### config.mk
export PLATFORM = asap7
export DESIGN_NAME = hamming_tx_sched_flat
export DESIGN_NICKNAME = d
export VERILOG_FILES = /design/src/rtl/hamming_pkg.sv /design/src/rtl/hamming_tx_sched_if.sv /design/src/rtl/hamming_rr_arb2.sv /design/src/rtl/hamming_tx_sched.sv /design/src/flat_wrapper.sv
export SDC_FILE = /design/constraint.sdc
export NUM_CORES = 1
export LEC_CHECK = 0
export BUFFER_PORTS_ARGS = -buffer_cell BUFx2_ASAP7_75t_R
export CAP_MARGIN = 20
export CORE_AREA = 1 1 10.4 10.6
export CORNER = WC
export CTS_CLUSTER_SIZE = 24
export DETAILED_ROUTE_END_ITERATION = 7
export DIE_AREA = 0 0 11.4 11.6
export PLACE_DENSITY = 0.83
export SLEW_MARGIN = 20
export SYNTH_ARGS = -nofsm -noshare
export SYNTH_HDL_FRONTEND = slang
export SYNTH_SLANG_ARGS = --single-unit
### constraint.sdc
# times in ps, capacitances in fF
create_clock -name clk -period 398 [get_ports clk]
set_input_delay 19.9 -clock clk [delete_from_list [all_inputs] [get_ports clk]]
set_output_delay 19.9 -clock clk [all_outputs]
set_load 1 [all_outputs]
### src/rtl/hamming_pkg.sv
// rtl/hamming_pkg.sv - shared widths and scheduler state encoding for the Hamming(12,8) TX path
package hamming_pkg;

    localparam int CW_W   = 12;
    localparam int DATA_W = 8;

    typedef logic [1:0] state_t;

    localparam state_t IDLE = 2'd0;
    localparam state_t ENC  = 2'd1;
    localparam state_t CAPT = 2'd2;
    localparam state_t OUT  = 2'd3;

endpackage

### src/rtl/hamming_tx_sched_if.sv
// rtl/hamming_tx_sched_if.sv - requester, encoder and codeword signals of hamming_tx_sched
interface hamming_tx_sched_if #(
    parameter int CNT_W = 16
);
    import hamming_pkg::*;

    logic              req0_valid;
    logic              req1_valid;
    logic [DATA_W-1:0] req0_data;
    logic [DATA_W-1:0] req1_data;
    logic              req0_ready;
    logic              req1_ready;
    logic              enc_wren;
    logic [DATA_W-1:0] enc_data;
    logic [CW_W-1:0]   enc_hc;
    logic              cw_valid;
    logic [CW_W-1:0]   cw_data;
    logic              cw_src;
    logic              cw_ready;
    logic              busy;
    logic [CNT_W-1:0]  cnt0;
    logic [CNT_W-1:0]  cnt1;

    modport master (
        output req0_valid, req0_data, req1_valid, req1_data, enc_hc, cw_ready,
        input  req0_ready, req1_ready, enc_wren, enc_data, cw_valid, cw_data, cw_src,
               busy, cnt0, cnt1
    );

    modport slave (
        input  req0_valid, req0_data, req1_valid, req1_data, enc_hc, cw_ready,
        output req0_ready, req1_ready, enc_wren, enc_data, cw_valid, cw_data, cw_src,
               busy, cnt0, cnt1
    );

endinterface

### src/rtl/hamming_rr_arb2.sv
// rtl/hamming_rr_arb2.sv - combinational two-way grant, round-robin or fixed priority
module hamming_rr_arb2 #(
    parameter bit RR_EN = 1'b1
) (
    input  logic [1:0] req_valid,
    input  logic       last_grant,
    output logic       any_valid,
    output logic       grant
);

    assign any_valid = |req_valid;

    // A tie goes to whoever was not granted last; without RR requester 0 always wins.
    always_comb begin
        grant = 1'b0;
        if (req_valid == 2'b10) begin
            grant = 1'b1;
        end else if (req_valid == 2'b11 && RR_EN) begin
            grant = ~last_grant;
        end
    end

endmodule

### src/rtl/hamming_tx_sched.sv
// rtl/hamming_tx_sched.sv - schedules two byte sources through the registered Hamming(12,8) encoder
module hamming_tx_sched #(
    parameter bit RR_EN = 1'b1,
    parameter int CNT_W = 16
) (
    input  logic               clk,
    input  logic               rst_n,
    hamming_tx_sched_if.slave  bus
);
    import hamming_pkg::*;

    state_t            state_q;
    state_t            state_d;
    logic              last_grant_q;
    logic              src_q;
    logic              grant;
    logic              any_valid;
    logic              accept;
    logic              cw_fire;
    logic              enc_wren_q;
    logic [DATA_W-1:0] enc_data_q;
    logic              cw_valid_q;
    logic [CW_W-1:0]   cw_data_q;
    logic              cw_src_q;
    logic [CNT_W-1:0]  cnt0_q;
    logic [CNT_W-1:0]  cnt1_q;

    hamming_rr_arb2 #(.RR_EN(RR_EN)) u_arb (
        .req_valid  ({bus.req1_valid, bus.req0_valid}),
        .last_grant (last_grant_q),
        .any_valid  (any_valid),
        .grant      (grant)
    );

    assign accept  = (state_q == IDLE) && any_valid;
    assign cw_fire = (state_q == OUT) && cw_valid_q && bus.cw_ready;

    always_ff @(posedge clk or negedge rst_n) begin
        if (!rst_n) begin
            state_q <= IDLE;
        end else begin
            state_q <= state_d;
        end
    end

    always_comb begin
        state_d = state_q;
        case (state_q)
            IDLE:    if (any_valid) state_d = ENC;
            ENC:     state_d = CAPT;
            CAPT:    state_d = OUT;
            OUT:     if (cw_fire) state_d = IDLE;
            default: state_d = IDLE;
        endcase
    end

    always_comb begin
        bus.req0_ready = accept && !grant;
        bus.req1_ready = accept && grant;
        bus.busy       = (state_q != IDLE);
    end

    // The encoder only presents its codeword in the cycle after the write strobe, hence CAPT.
    always_ff @(posedge clk or negedge rst_n) begin
        if (!rst_n) begin
            last_grant_q <= 1'b1;
            src_q        <= 1'b0;
            enc_wren_q   <= 1'b0;
            enc_data_q   <= '0;
            cw_valid_q   <= 1'b0;
            cw_data_q    <= '0;
            cw_src_q     <= 1'b0;
            cnt0_q       <= '0;
            cnt1_q       <= '0;
        end else begin
            if (accept) begin
                enc_data_q   <= grant ? bus.req1_data : bus.req0_data;
                enc_wren_q   <= 1'b1;
                src_q        <= grant;
                last_grant_q <= grant;
            end else if (state_q == ENC) begin
                enc_wren_q <= 1'b0;
            end
            if (state_q == CAPT) begin
                cw_data_q  <= bus.enc_hc;
                cw_src_q   <= src_q;
                cw_valid_q <= 1'b1;
            end
            if (cw_fire) begin
                cw_valid_q <= 1'b0;
                if (cw_src_q) begin
                    cnt1_q <= cnt1_q + CNT_W'(1);
                end else begin
                    cnt0_q <= cnt0_q + CNT_W'(1);
                end
            end
        end
    end

    assign bus.enc_wren = enc_wren_q;
    assign bus.enc_data = enc_data_q;
    assign bus.cw_valid = cw_valid_q;
    assign bus.cw_data  = cw_data_q;
    assign bus.cw_src   = cw_src_q;
    assign bus.cnt0     = cnt0_q;
    assign bus.cnt1     = cnt1_q;

endmodule

### src/flat_wrapper.sv
// flat-port wrapper written by rule: the top's interface ports become plain ports
module hamming_tx_sched_flat import hamming_pkg::*;
#(
    parameter bit RR_EN = 1'b1,
    parameter int CNT_W = 16
)
  (clk, rst_n, bus_req0_valid, bus_req0_data, bus_req1_valid, bus_req1_data, bus_enc_hc, bus_cw_ready, bus_req0_ready, bus_req1_ready, bus_enc_wren, bus_enc_data, bus_cw_valid, bus_cw_data, bus_cw_src, bus_busy, bus_cnt0, bus_cnt1);
  hamming_tx_sched_if #(.CNT_W(CNT_W)) bus_i ();
  input  logic clk;
  input  logic rst_n;
  input wire logic [$bits(bus_i.req0_valid)-1:0] bus_req0_valid;
  input wire logic [$bits(bus_i.req0_data)-1:0] bus_req0_data;
  input wire logic [$bits(bus_i.req1_valid)-1:0] bus_req1_valid;
  input wire logic [$bits(bus_i.req1_data)-1:0] bus_req1_data;
  input wire logic [$bits(bus_i.enc_hc)-1:0] bus_enc_hc;
  input wire logic [$bits(bus_i.cw_ready)-1:0] bus_cw_ready;
  output wire logic [$bits(bus_i.req0_ready)-1:0] bus_req0_ready;
  output wire logic [$bits(bus_i.req1_ready)-1:0] bus_req1_ready;
  output wire logic [$bits(bus_i.enc_wren)-1:0] bus_enc_wren;
  output wire logic [$bits(bus_i.enc_data)-1:0] bus_enc_data;
  output wire logic [$bits(bus_i.cw_valid)-1:0] bus_cw_valid;
  output wire logic [$bits(bus_i.cw_data)-1:0] bus_cw_data;
  output wire logic [$bits(bus_i.cw_src)-1:0] bus_cw_src;
  output wire logic [$bits(bus_i.busy)-1:0] bus_busy;
  output wire logic [$bits(bus_i.cnt0)-1:0] bus_cnt0;
  output wire logic [$bits(bus_i.cnt1)-1:0] bus_cnt1;
  assign bus_i.req0_valid = bus_req0_valid;
  assign bus_i.req0_data = bus_req0_data;
  assign bus_i.req1_valid = bus_req1_valid;
  assign bus_i.req1_data = bus_req1_data;
  assign bus_i.enc_hc = bus_enc_hc;
  assign bus_i.cw_ready = bus_cw_ready;
  assign bus_req0_ready = bus_i.req0_ready;
  assign bus_req1_ready = bus_i.req1_ready;
  assign bus_enc_wren = bus_i.enc_wren;
  assign bus_enc_data = bus_i.enc_data;
  assign bus_cw_valid = bus_i.cw_valid;
  assign bus_cw_data = bus_i.cw_data;
  assign bus_cw_src = bus_i.cw_src;
  assign bus_busy = bus_i.busy;
  assign bus_cnt0 = bus_i.cnt0;
  assign bus_cnt1 = bus_i.cnt1;
  hamming_tx_sched #(.RR_EN(RR_EN), .CNT_W(CNT_W)) u_core (.clk(clk), .rst_n(rst_n), .bus(bus_i));
endmodule
==> flow_summary.ini, run 1 <==
[yosys]
syn_avg_cell_area_um2 = 0.1542
syn_area_um2 = 41.33
yosysTopAreaCell = DFFASRHQNx1
synthTopCellsByArea = DFFASRHQNx1 (54%), XNOR2x2 (7.0%), INVx1 (6.5%)
synth_warnings = 1
synth_cell_types = 24
synth_cells = 268
netlist.area_leader.share_pct = 54.11
ys_seq_elements = 59
yosysSeqAreaShare_pct = 54.11

[placed_design]
gp_congestion = 0.5533
hpwl_um = 643.6
pre_cts_slack_ps = -11.61
placed_cell_area_um2 = 54.37
placed_cells = 510
io_buffers = 90

[global_routing]
grt-ovfl-total = 0
grt_usage_pct = 8.925
first_global_vias = 3458
grt_pass1_wl_um = 1539
grt_start_max_net_pins = 35

[min_path]
hold_start = bus_req1_valid
hp-class = in2reg

[pwr]
p_int_mw = 0.4290
ir_worst_vdd_v = 0.003122
swShare_pct = 33.68
pwr-share-comb_pct = 47.4
p_seq_share_pct = 37.3
p_leak_nw = 573.0
power_density_mw_per_mm2 = 10400
p_switching_mw = 0.2182
p_clk_share_pct = 15.3

[sta]
fin_crit_sh_pct = 101.7
worst_pin_slew_ps = 228.0
rsz0062_at_grt = true
tns_ps = -17.60
finalSetupViolCount = 5
min_period_ps = 404.6
max-slew-margin-rel_pct = 28.75
setup_ws_ps = -6.618
skew_ps = 8.168
hold_viol = 0
timing.fmax_mhz = 2471
slew_violations = 0

[layout]
seqCellArea_um2 = 22.37
fin_util_pct = 70.54
multi_input_area_um2 = 15.66
diodes = 0
final_cells = 611
area_delta_synth_final_pct = 50.65
drive_gt1_share_pct = 48.06
layout.nets = 570
num-fill-cells = 457
final_cell_area_um2 = 62.27

[clocking]
cts_buffers = 9
cts_tree = done
cts_max_level = 3
clock-sinks = 59
insertion_delay_ps = 93
clk_root_buffer_cell = BUFx2
clockBufferDepth = 2
clk_pin_slew_ps = 44

[worst_setup_path]
cp_slowest_stage_delay_ps = 101
arrival_ps = 468
path_cells = OR4x1 -> OR5x1 -> BUFx3 -> OR3x1 -> XNOR2x2
start_kind = register
critPathTopFamily = simple AND/OR/NAND/NOR gates
reg2reg_from = u_core.bus.cnt0[2]
crit_start = u_core.bus.cnt0[2]
cp-end-kind = register
cp_slowest_cell = DFFASRHQNx1
crit_type = reg2reg
cp_num_buf_inv = 1
worst-path-max-fanout = 7
crit_required_ps = 461

[detailed_routing]
drt-wirelength-per-cell_um = 1.520
routed_wirelength_um = 929
drcViolationCount = 0
vias = 3444
vias_per_cell = 5.637
drtAntennaViolNets = 0
drtIter0Drc = 94
first_pass_iters = 4

[die]
start_util_pct = 46.82
die_h_um = 11.60
die_area_um2 = 132.2
core_um2 = 88.28
die_w_um = 11.40
rows = 35
pin_count = 91

[job]
cap_violations = 0

[status]
status = complete, but fails checks
violations = setup timing
==> metrics by stage <==
| step | hold slack (ps) | power [mW] |
|---|---|---|
| after detailed placement | 52.95 | 0.5186 |
| after floorplan | -22.94 | 0.4129 |
| after global routing | 0.01728 | 0.6752 |
| after CTS | 0.02309 | 0.6427 |
| after global placement | 53.04 | 0.5133 |
| final | 4.853 | 0.6477 |
==> registers in the layout, indices dropped and copies added, names as in the netlist <==
signal	count
u_core.bus.cnt1	16
u_core.bus.cw_src	1
u_core.last_grant_q	1
u_core.bus.enc_wren	1
u_core.bus.cw_valid	1
u_core.src_q	1
u_core.bus.enc_data	8
u_core.bus.cnt0	16
u_core.state_q	2
u_core.bus.cw_data	12
==> cells by family (layout without fill, tap and decap cells) <==
kind of cell,Yosys count,after routing,share of synthesized area (%)
flip-flops,59,59,54.11
other,1,59,0.1058
AND/OR/NAND/NOR,78,78,17.64
AO/OA/AOI/OAI,35,35,9.453
XOR/XNOR,27,27,10.79
buffers and inverters,68,283,7.901
==> layout make-up <==
cell class | instances | share of cell area (%)
inverters | 61 | 4.308
multi-input cells | 140 | 25.15
tie cells | 59 | 4.144
flip-flops and latches | 59 | 35.92
clock buffers | 15 | 2.552
well taps | 70 | 3.278
repair buffers | 207 | 24.65
==> power by group through the flow <==
stage          Clock, mW  Sequential [mW]  Combinational (mW)
5_1_grt            0.104            0.245               0.325
3_3_place_gp           0            0.244               0.269
3_5_place_dp           0            0.245               0.274
6_report          0.0991            0.242               0.307
4_1_cts           0.0996            0.241               0.302
2_1_floorplan          0            0.251               0.162
==> worst min-delay path: cells and delay by family <==
family	cells	cell delay [ps]
compound gates	2	79
buf+inv	1	25
==> repair_timing <==
item / CTS / global route
gates resized for setup: 0 / 3
gates cloned: 1 / 0
pin swaps: 9 / 8
endpoints found under the setup margin: 12 / 19
hold endpoints to repair: 57 / 7
hold buffers: 65 / 7
setup buffers: 9 / 4
==> placed cells by master (no fill, tap or decap), types with 4 or more instances in the layout <==
| master | count |
|---|---|
| AND2x2 | 7 |
| AO21x1 | 15 |
| AO221x1 | 8 |
| BUFx2 | 210 |
| BUFx3 | 5 |
| DFFASRHQNx1 | 59 |
| INVx1 | 60 |
| NOR2x1 | 22 |
| OA21x2 | 4 |
| OAI21x1 | 5 |
| OR2x2 | 6 |
| OR3x1 | 14 |
| OR4x1 | 18 |
| OR5x1 | 6 |
| TIEHIx1 | 59 |
| XNOR2x1 | 9 |
| XNOR2x2 | 18 |
==> cells in the mapped netlist <==
| library cell | number |
|---|---|
| INVx1 | 61 |
| DFFASRHQNx1 | 59 |
| NOR2x1 | 22 |
| OR4x1 | 18 |
| XNOR2x2 | 18 |
| AO21x1 | 15 |
| OR3x1 | 14 |
| XNOR2x1 | 9 |
| AO221x1 | 8 |
| AND2x2 | 7 |
| OR2x2 | 6 |
| OR5x1 | 6 |
| BUFx2 | 5 |
| OAI21x1 | 5 |
| OA21x2 | 4 |
| AND4x1 | 2 |
| NAND2x1 | 2 |
| AND3x1 | 1 |
| AOI211x1 | 1 |
| BUFx3 | 1 |
| BUFx6f | 1 |
| OA211x2 | 1 |
| OA22x2 | 1 |
| TIEHIx1 | 1 |
==> path summary, 6_finish.rpt <==
kind / end / slack [ps] / cells past startpoint
min in group asynchronous: u_core.bus.cnt1[15] / 19 / 5
max in group asynchronous: u_core.last_grant_q / 228 / 5
setup / recovery: u_core.bus.cnt0[11] / -7 / 5
hold reg to reg: u_core.src_q / 87 / 1
setup reg to reg: u_core.bus.cnt0[11] / -7 / 5
hold / removal: u_core.last_grant_q / 5 / 3
==> per-layer routing <==
layer  vias to the layer above  wire length, um  global-route usage, %
M3                         237              476                  18.75
M2                        1814              300                  17.23
M1                        1332                -                      -
M4                          61              113                  4.197
M6                           0                0                      0
M7                           -                0                      0
M5                           0               39                  3.583
No activity file was read; power rests on OpenSTA's default activity.
==> run 2: changes to the inputs <==
--- a/config.mk
+++ b/config.mk
@@ -13,6 +13,7 @@
 export DETAILED_ROUTE_END_ITERATION = 7
 export DIE_AREA = 0 0 11.4 11.6
 export PLACE_DENSITY = 0.83
+export SETUP_SLACK_MARGIN = 5.0
 export SLEW_MARGIN = 20
 export SYNTH_ARGS = -nofsm -noshare
 export SYNTH_HDL_FRONTEND = slang
==> flow_summary.ini, run 2 (synthesis results as in run 1) <==
[layout]
seqCellArea_um2 = 22.37
area_delta_synth_final_pct = 51.92
drive_gt1_share_pct = 48.35
diodes = 0
multi_input_area_um2 = 15.72
mostFrequentLayoutCells = BUFx2 (210), INVx1 (60), DFFASRHQNx1 (59), TIEHIx1 (59), NOR2x1 (22)
final_cells = 614
layout_commonest_cell = BUFx2
layout.nets = 572
fin_util_pct = 71.13
num-fill-cells = 452

[min_path]
hp-class = in2reg
worstHoldEndpoint = u_core.bus.cw_data[5]
hold_start = bus_enc_hc[5]
min_path_cells = 4

[worst_setup_path]
cp_slowest_cell = DFFASRHQNx1
cp_slowest_stage_delay_ps = 105
crit_required_ps = 462
reg2reg_from = u_core.state_q[0]
critPathTopFamily = simple AND/OR/NAND/NOR gates
r2r_cells = 5
cp-end-kind = register
regToRegSetupSlack_ps = -5
path_cells = OR2x2 -> OR5x1 -> BUFx3 -> OR3x1 -> XNOR2x2
arrival_ps = 467
rr_endpoint = u_core.bus.cnt0[11]
worst-path-max-fanout = 7
crit_type = reg2reg
start_kind = register
cp_num_buf_inv = 1

[die]
die_area_um2 = 132.2
die_w_um = 11.40
core_um2 = 88.28
pin_count = 91
start_util_pct = 46.82
rows = 35
die_h_um = 11.60

[placed_design]
io_buffers = 90
hpwl_um = 635.4
placed_cells = 508
pre_cts_slack_ps = -14.08
gp_congestion = 0.5543

[clocking]
insertion_delay_ps = 91
clock-sinks = 59
clockBufferDepth = 2
clk_pin_slew_ps = 42
cts_buffers = 9
cts_tree = done
clk_root_buffer_cell = BUFx2
cts_max_level = 3

[detailed_routing]
vias = 3454
routed_wirelength_um = 928
drt-wirelength-per-cell_um = 1.511
vias_per_cell = 5.625
drtIter0Drc = 95
drcViolationCount = 0
drtAntennaViolNets = 0
first_pass_iters = 3

[status]
violations = setup timing
status = complete, but fails checks

[job]
cap_violations = 0

[global_routing]
grt_pass1_wl_um = 1501
grt_start_max_net_pins = 38
grt-ovfl-total = 0
grt_usage_pct = 8.695
first_global_vias = 3397

[sta]
worst_pin_slew_ps = 93.83
skew_ps = 8.229
max-slew-margin-rel_pct = 70.68
rsz0062_at_grt = true
slew_violations = 0
hold_viol = 0
finalSetupViolCount = 6
timing.fmax_mhz = 2483
tns_ps = -15.90
fin_crit_sh_pct = 101.2
min_period_ps = 402.8
setup_ws_ps = -4.804

[pwr]
p_switching_mw = 0.2170
p_int_mw = 0.4228
pwr-share-comb_pct = 47.1
p_clk_share_pct = 15.1
swShare_pct = 33.88
power_density_mw_per_mm2 = 10200
p_leak_nw = 585.6
p_seq_share_pct = 37.8
ir_worst_vdd_v = 0.002779
run 2: cell count changes in the layout (fill, tap and decap cells not counted), sizes merged:
cell | before | now
BUF | 222 | 225
run 2: how the worst max path moves through the flow:
stage	depth (start not counted)	start	slack, ps	endpoint
finish	5	u_core.state_q[0]	-5	u_core.bus.cnt0[11]
global route	5	u_core.state_q[0]	-17	u_core.bus.cnt0[11]
CTS	5	u_core.bus.cnt0[0]	-15	u_core.bus.cnt0[11]
detailed placement	5	u_core.bus.cnt0[3]	-14	u_core.bus.cnt0[11]
global placement	5	u_core.bus.cnt0[3]	-5	u_core.bus.cnt0[11]
floorplan	5	u_core.state_q[0]	-17	u_core.bus.cnt1[6]
run 2: timing repair:
action,CTS,global route
hold endpoints to repair,61,9
gates cloned,1,0
endpoints found under the setup margin,15,34
hold buffers,66,9
setup buffers,8,4
pin swaps,14,9
gates resized for setup,1,6
run 2: power groups by stage:
stage	clock network, mW	logic, mW	registers [mW]
final	0.0966	0.302	0.242
after global placement	0	0.267	0.244
after global routing	0.102	0.318	0.246
after detailed placement	0	0.271	0.245
after CTS	0.0971	0.295	0.241
after floorplan	0	0.162	0.251
run 2: through the flow:
step | instance area [um^2] | hold slack, ps | power (mW)
final | 62.80 | 9.245 | 0.6404
after global routing | 62.80 | 1.727 | 0.6662
after CTS | 61.31 | 0.2715 | 0.6338
after detailed placement | 54.21 | 56.59 | 0.5161
after global placement | 54.21 | 55.96 | 0.5112
after floorplan | 43.93 | -22.94 | 0.4129
run 2: cell type report:
| class | count | share of cell area, % |
|---|---|---|
| inverter | 61 | 4.272 |
| sequential | 59 | 35.62 |
| tie | 59 | 4.110 |
| clock buffer | 16 | 2.484 |
| multi-input combinational | 140 | 25.03 |
| tap | 70 | 3.251 |
| timing repair buffer | 209 | 25.24 |
run 2: layer usage:
layer / global-route usage [%] / routed length (um) / share of wire, % / up-vias
M1: - / - / - / 1341
M2: 17.58 / 306 / 33 / 1836
M3: 18.38 / 481 / 52 / 226
M4: 3.547 / 100 / 11 / 51
M5: 3.053 / 40 / 4.3 / 0
M6: 0 / 0 / 0 / 0
M7: 0 / 0 / 0 / -
run 2: worst reg2reg max path: cells and delay by family (launching register included):
family                    cells  stage delay [ps]
DFF                           1              105
and+or+nand+nor               3              184
buffers and inverters         1               46
xor gates and xnor gates      1               44
==> run 3: changes to the inputs <==
--- a/config.mk
+++ b/config.mk
@@ -12,7 +12,7 @@
 export CTS_CLUSTER_SIZE = 24
 export DETAILED_ROUTE_END_ITERATION = 7
 export DIE_AREA = 0 0 11.4 11.6
-export PLACE_DENSITY = 0.83
+export PLACE_DENSITY = 0.85
 export SETUP_SLACK_MARGIN = 5.0
 export SLEW_MARGIN = 20
 export SYNTH_ARGS = -nofsm -noshare
==> flow_summary.ini, run 3 (synthesis results as in run 1) <==
[die]
die_area_um2 = 132.2
pin_count = 91
die_w_um = 11.40
die_h_um = 11.60
rows = 35
core_um2 = 88.28
start_util_pct = 46.82

[sta]
slew_violations = 0
timing.fmax_mhz = 2483
rsz0062_at_grt = true
holdWs_ps = 6.569
fin_crit_sh_pct = 101.2
hold_viol = 0
finalSetupViolCount = 5
min_period_ps = 402.7
setup_ws_ps = -4.714
max-slew-margin-rel_pct = 70.04
worst_pin_slew_ps = 95.88
skew_ps = 7.597

[clocking]
clk_root_buffer_cell = BUFx2
clock-sinks = 59
cts_buffers = 9
insertion_delay_ps = 90
clk_pin_slew_ps = 44
clockBufferDepth = 2
cts_max_level = 3
cts_tree = done

[global_routing]
grt_pass1_wl_um = 1504
grt_usage_pct = 8.703
first_global_vias = 3384
m2_usage_pct = 17.81
grt-ovfl-total = 0
m3_usage_pct = 18.52
grt_start_max_net_pins = 39
busiest_layer = M3
gr-usage-m4_pct = 3.074

[layout]
layout_commonest_cell = BUFx2
fin_util_pct = 71.02
diodes = 0
final_cell_area_um2 = 62.69
layout.nets = 571
area_delta_synth_final_pct = 51.68
mostFrequentLayoutCells = BUFx2 (208), INVx1 (61), DFFASRHQNx1 (59), TIEHIx1 (59), NOR2x1 (22)
drive_gt1_share_pct = 47.97

[detailed_routing]
drtIter0Drc = 73
drcViolationCount = 0
routed_wirelength_um = 921
drt-wirelength-per-cell_um = 1.505
first_pass_iters = 4
drtAntennaViolNets = 0
vias_per_cell = 5.701
vias = 3489

[worst_setup_path]
cp-end-kind = register
crit_start = u_core.bus.cnt0[1]
rr_endpoint = u_core.bus.cnt0[11]
crit_required_ps = 461
start_kind = register
crit_type = reg2reg
arrival_ps = 466
reg2reg_from = u_core.bus.cnt0[1]
r2r_cells = 5
crit_end = u_core.bus.cnt0[11]
regToRegSetupSlack_ps = -5
worst-path-max-fanout = 7

[pwr]
total_power_mw = 0.6483
p_leak_nw = 585.5
power_density_mw_per_mm2 = 10340
ir_worst_vdd_v = 0.003069

[placed_design]
gp_congestion = 0.5463
placed_cell_area_um2 = 54.31
hpwl_um = 647.4
io_buffers = 90

[status]
status = complete, but fails checks
violations = setup timing

[job]
cap_violations = 0

[min_path]
hp-class = in2reg
[run 3: cell types whose count changed in the layout (fill, tap and decap cells not counted)]
cell and delta:
INVx2 -1, AND2x2 +1, BUFx2 -2, BUFx8 +1, AND2x4 -1, INVx1 +1, BUFx3 -1, BUFx5 -1
BUFx6f +1
[run 3: metrics by stage]
stage                     cells  TNS, ps  worst slack, ps
after global placement      509   -11.76           -5.162
final                       612   -10.23           -4.714
after global routing        612   -131.9           -14.60
after CTS                   604   -69.59           -15.98
after floorplan             326   -138.5           -16.97
after detailed placement    509   -68.25           -14.95
[run 3: power breakdown]
group	total [mW]	internal, mW	switching, mW
Combinational	0.308	0.171	0.137
Sequential	0.241	0.206	0.0349
Clock	0.0993	0.0526	0.0466
Total	0.648	0.430	0.218
[run 3: cell type report]
type / count / area, um^2
Clock buffer: 15 / 1.589
Tie cell: 59 / 2.581
Fill cell: 463 / 25.59
Timing Repair Buffer: 208 / 15.79
Sequential cell: 59 / 22.37
Tap cell: 70 / 2.041
Inverter: 61 / 2.668
Multi-Input combinational cell: 140 / 15.66
[run 3: worst min-delay path by stage]
stage          cells past startpoint           start                      to  slack (ps)
4_1_cts                            4  bus_enc_hc[10]  u_core.bus.cw_data[10]         0.1
3_3_place_gp                       2  bus_enc_hc[10]  u_core.bus.cw_data[10]          56
6_report                           3  bus_req1_valid     u_core.last_grant_q           7
5_1_grt                            4   bus_enc_hc[9]   u_core.bus.cw_data[9]         0.1
3_5_place_dp                       2   bus_enc_hc[5]   u_core.bus.cw_data[5]          57
2_1_floorplan                      0           rst_n     u_core.last_grant_q         -23
[run 3: timing repair]
| action | 4_1_cts | 5_1_grt |
|---|---|---|
| cloned | 1 | 0 |
| gates resized for setup | 2 | 2 |
| hold endpoints to repair | 62 | 5 |
| setup buffers | 10 | 1 |
| setup endpoints to repair | 15 | 29 |
| hold buffers | 69 | 5 |
| pin swaps | 13 | 10 |
[run 3: critical path: stages (launching register included)]
cell and delay [ps]:
DFFASRHQNx1 101, OR4x1 60, OR5x1 77, BUFx3 46, OR3x1 46, XNOR2x2 44
[run 3: layer usage]
metal / up-vias / wire [um]
M1: 1334 / -
M2: 1845 / 300
M3: 250 / 463
M4: 60 / 114
M5: 0 / 42
M6: 0 / 0
M7: - / 0
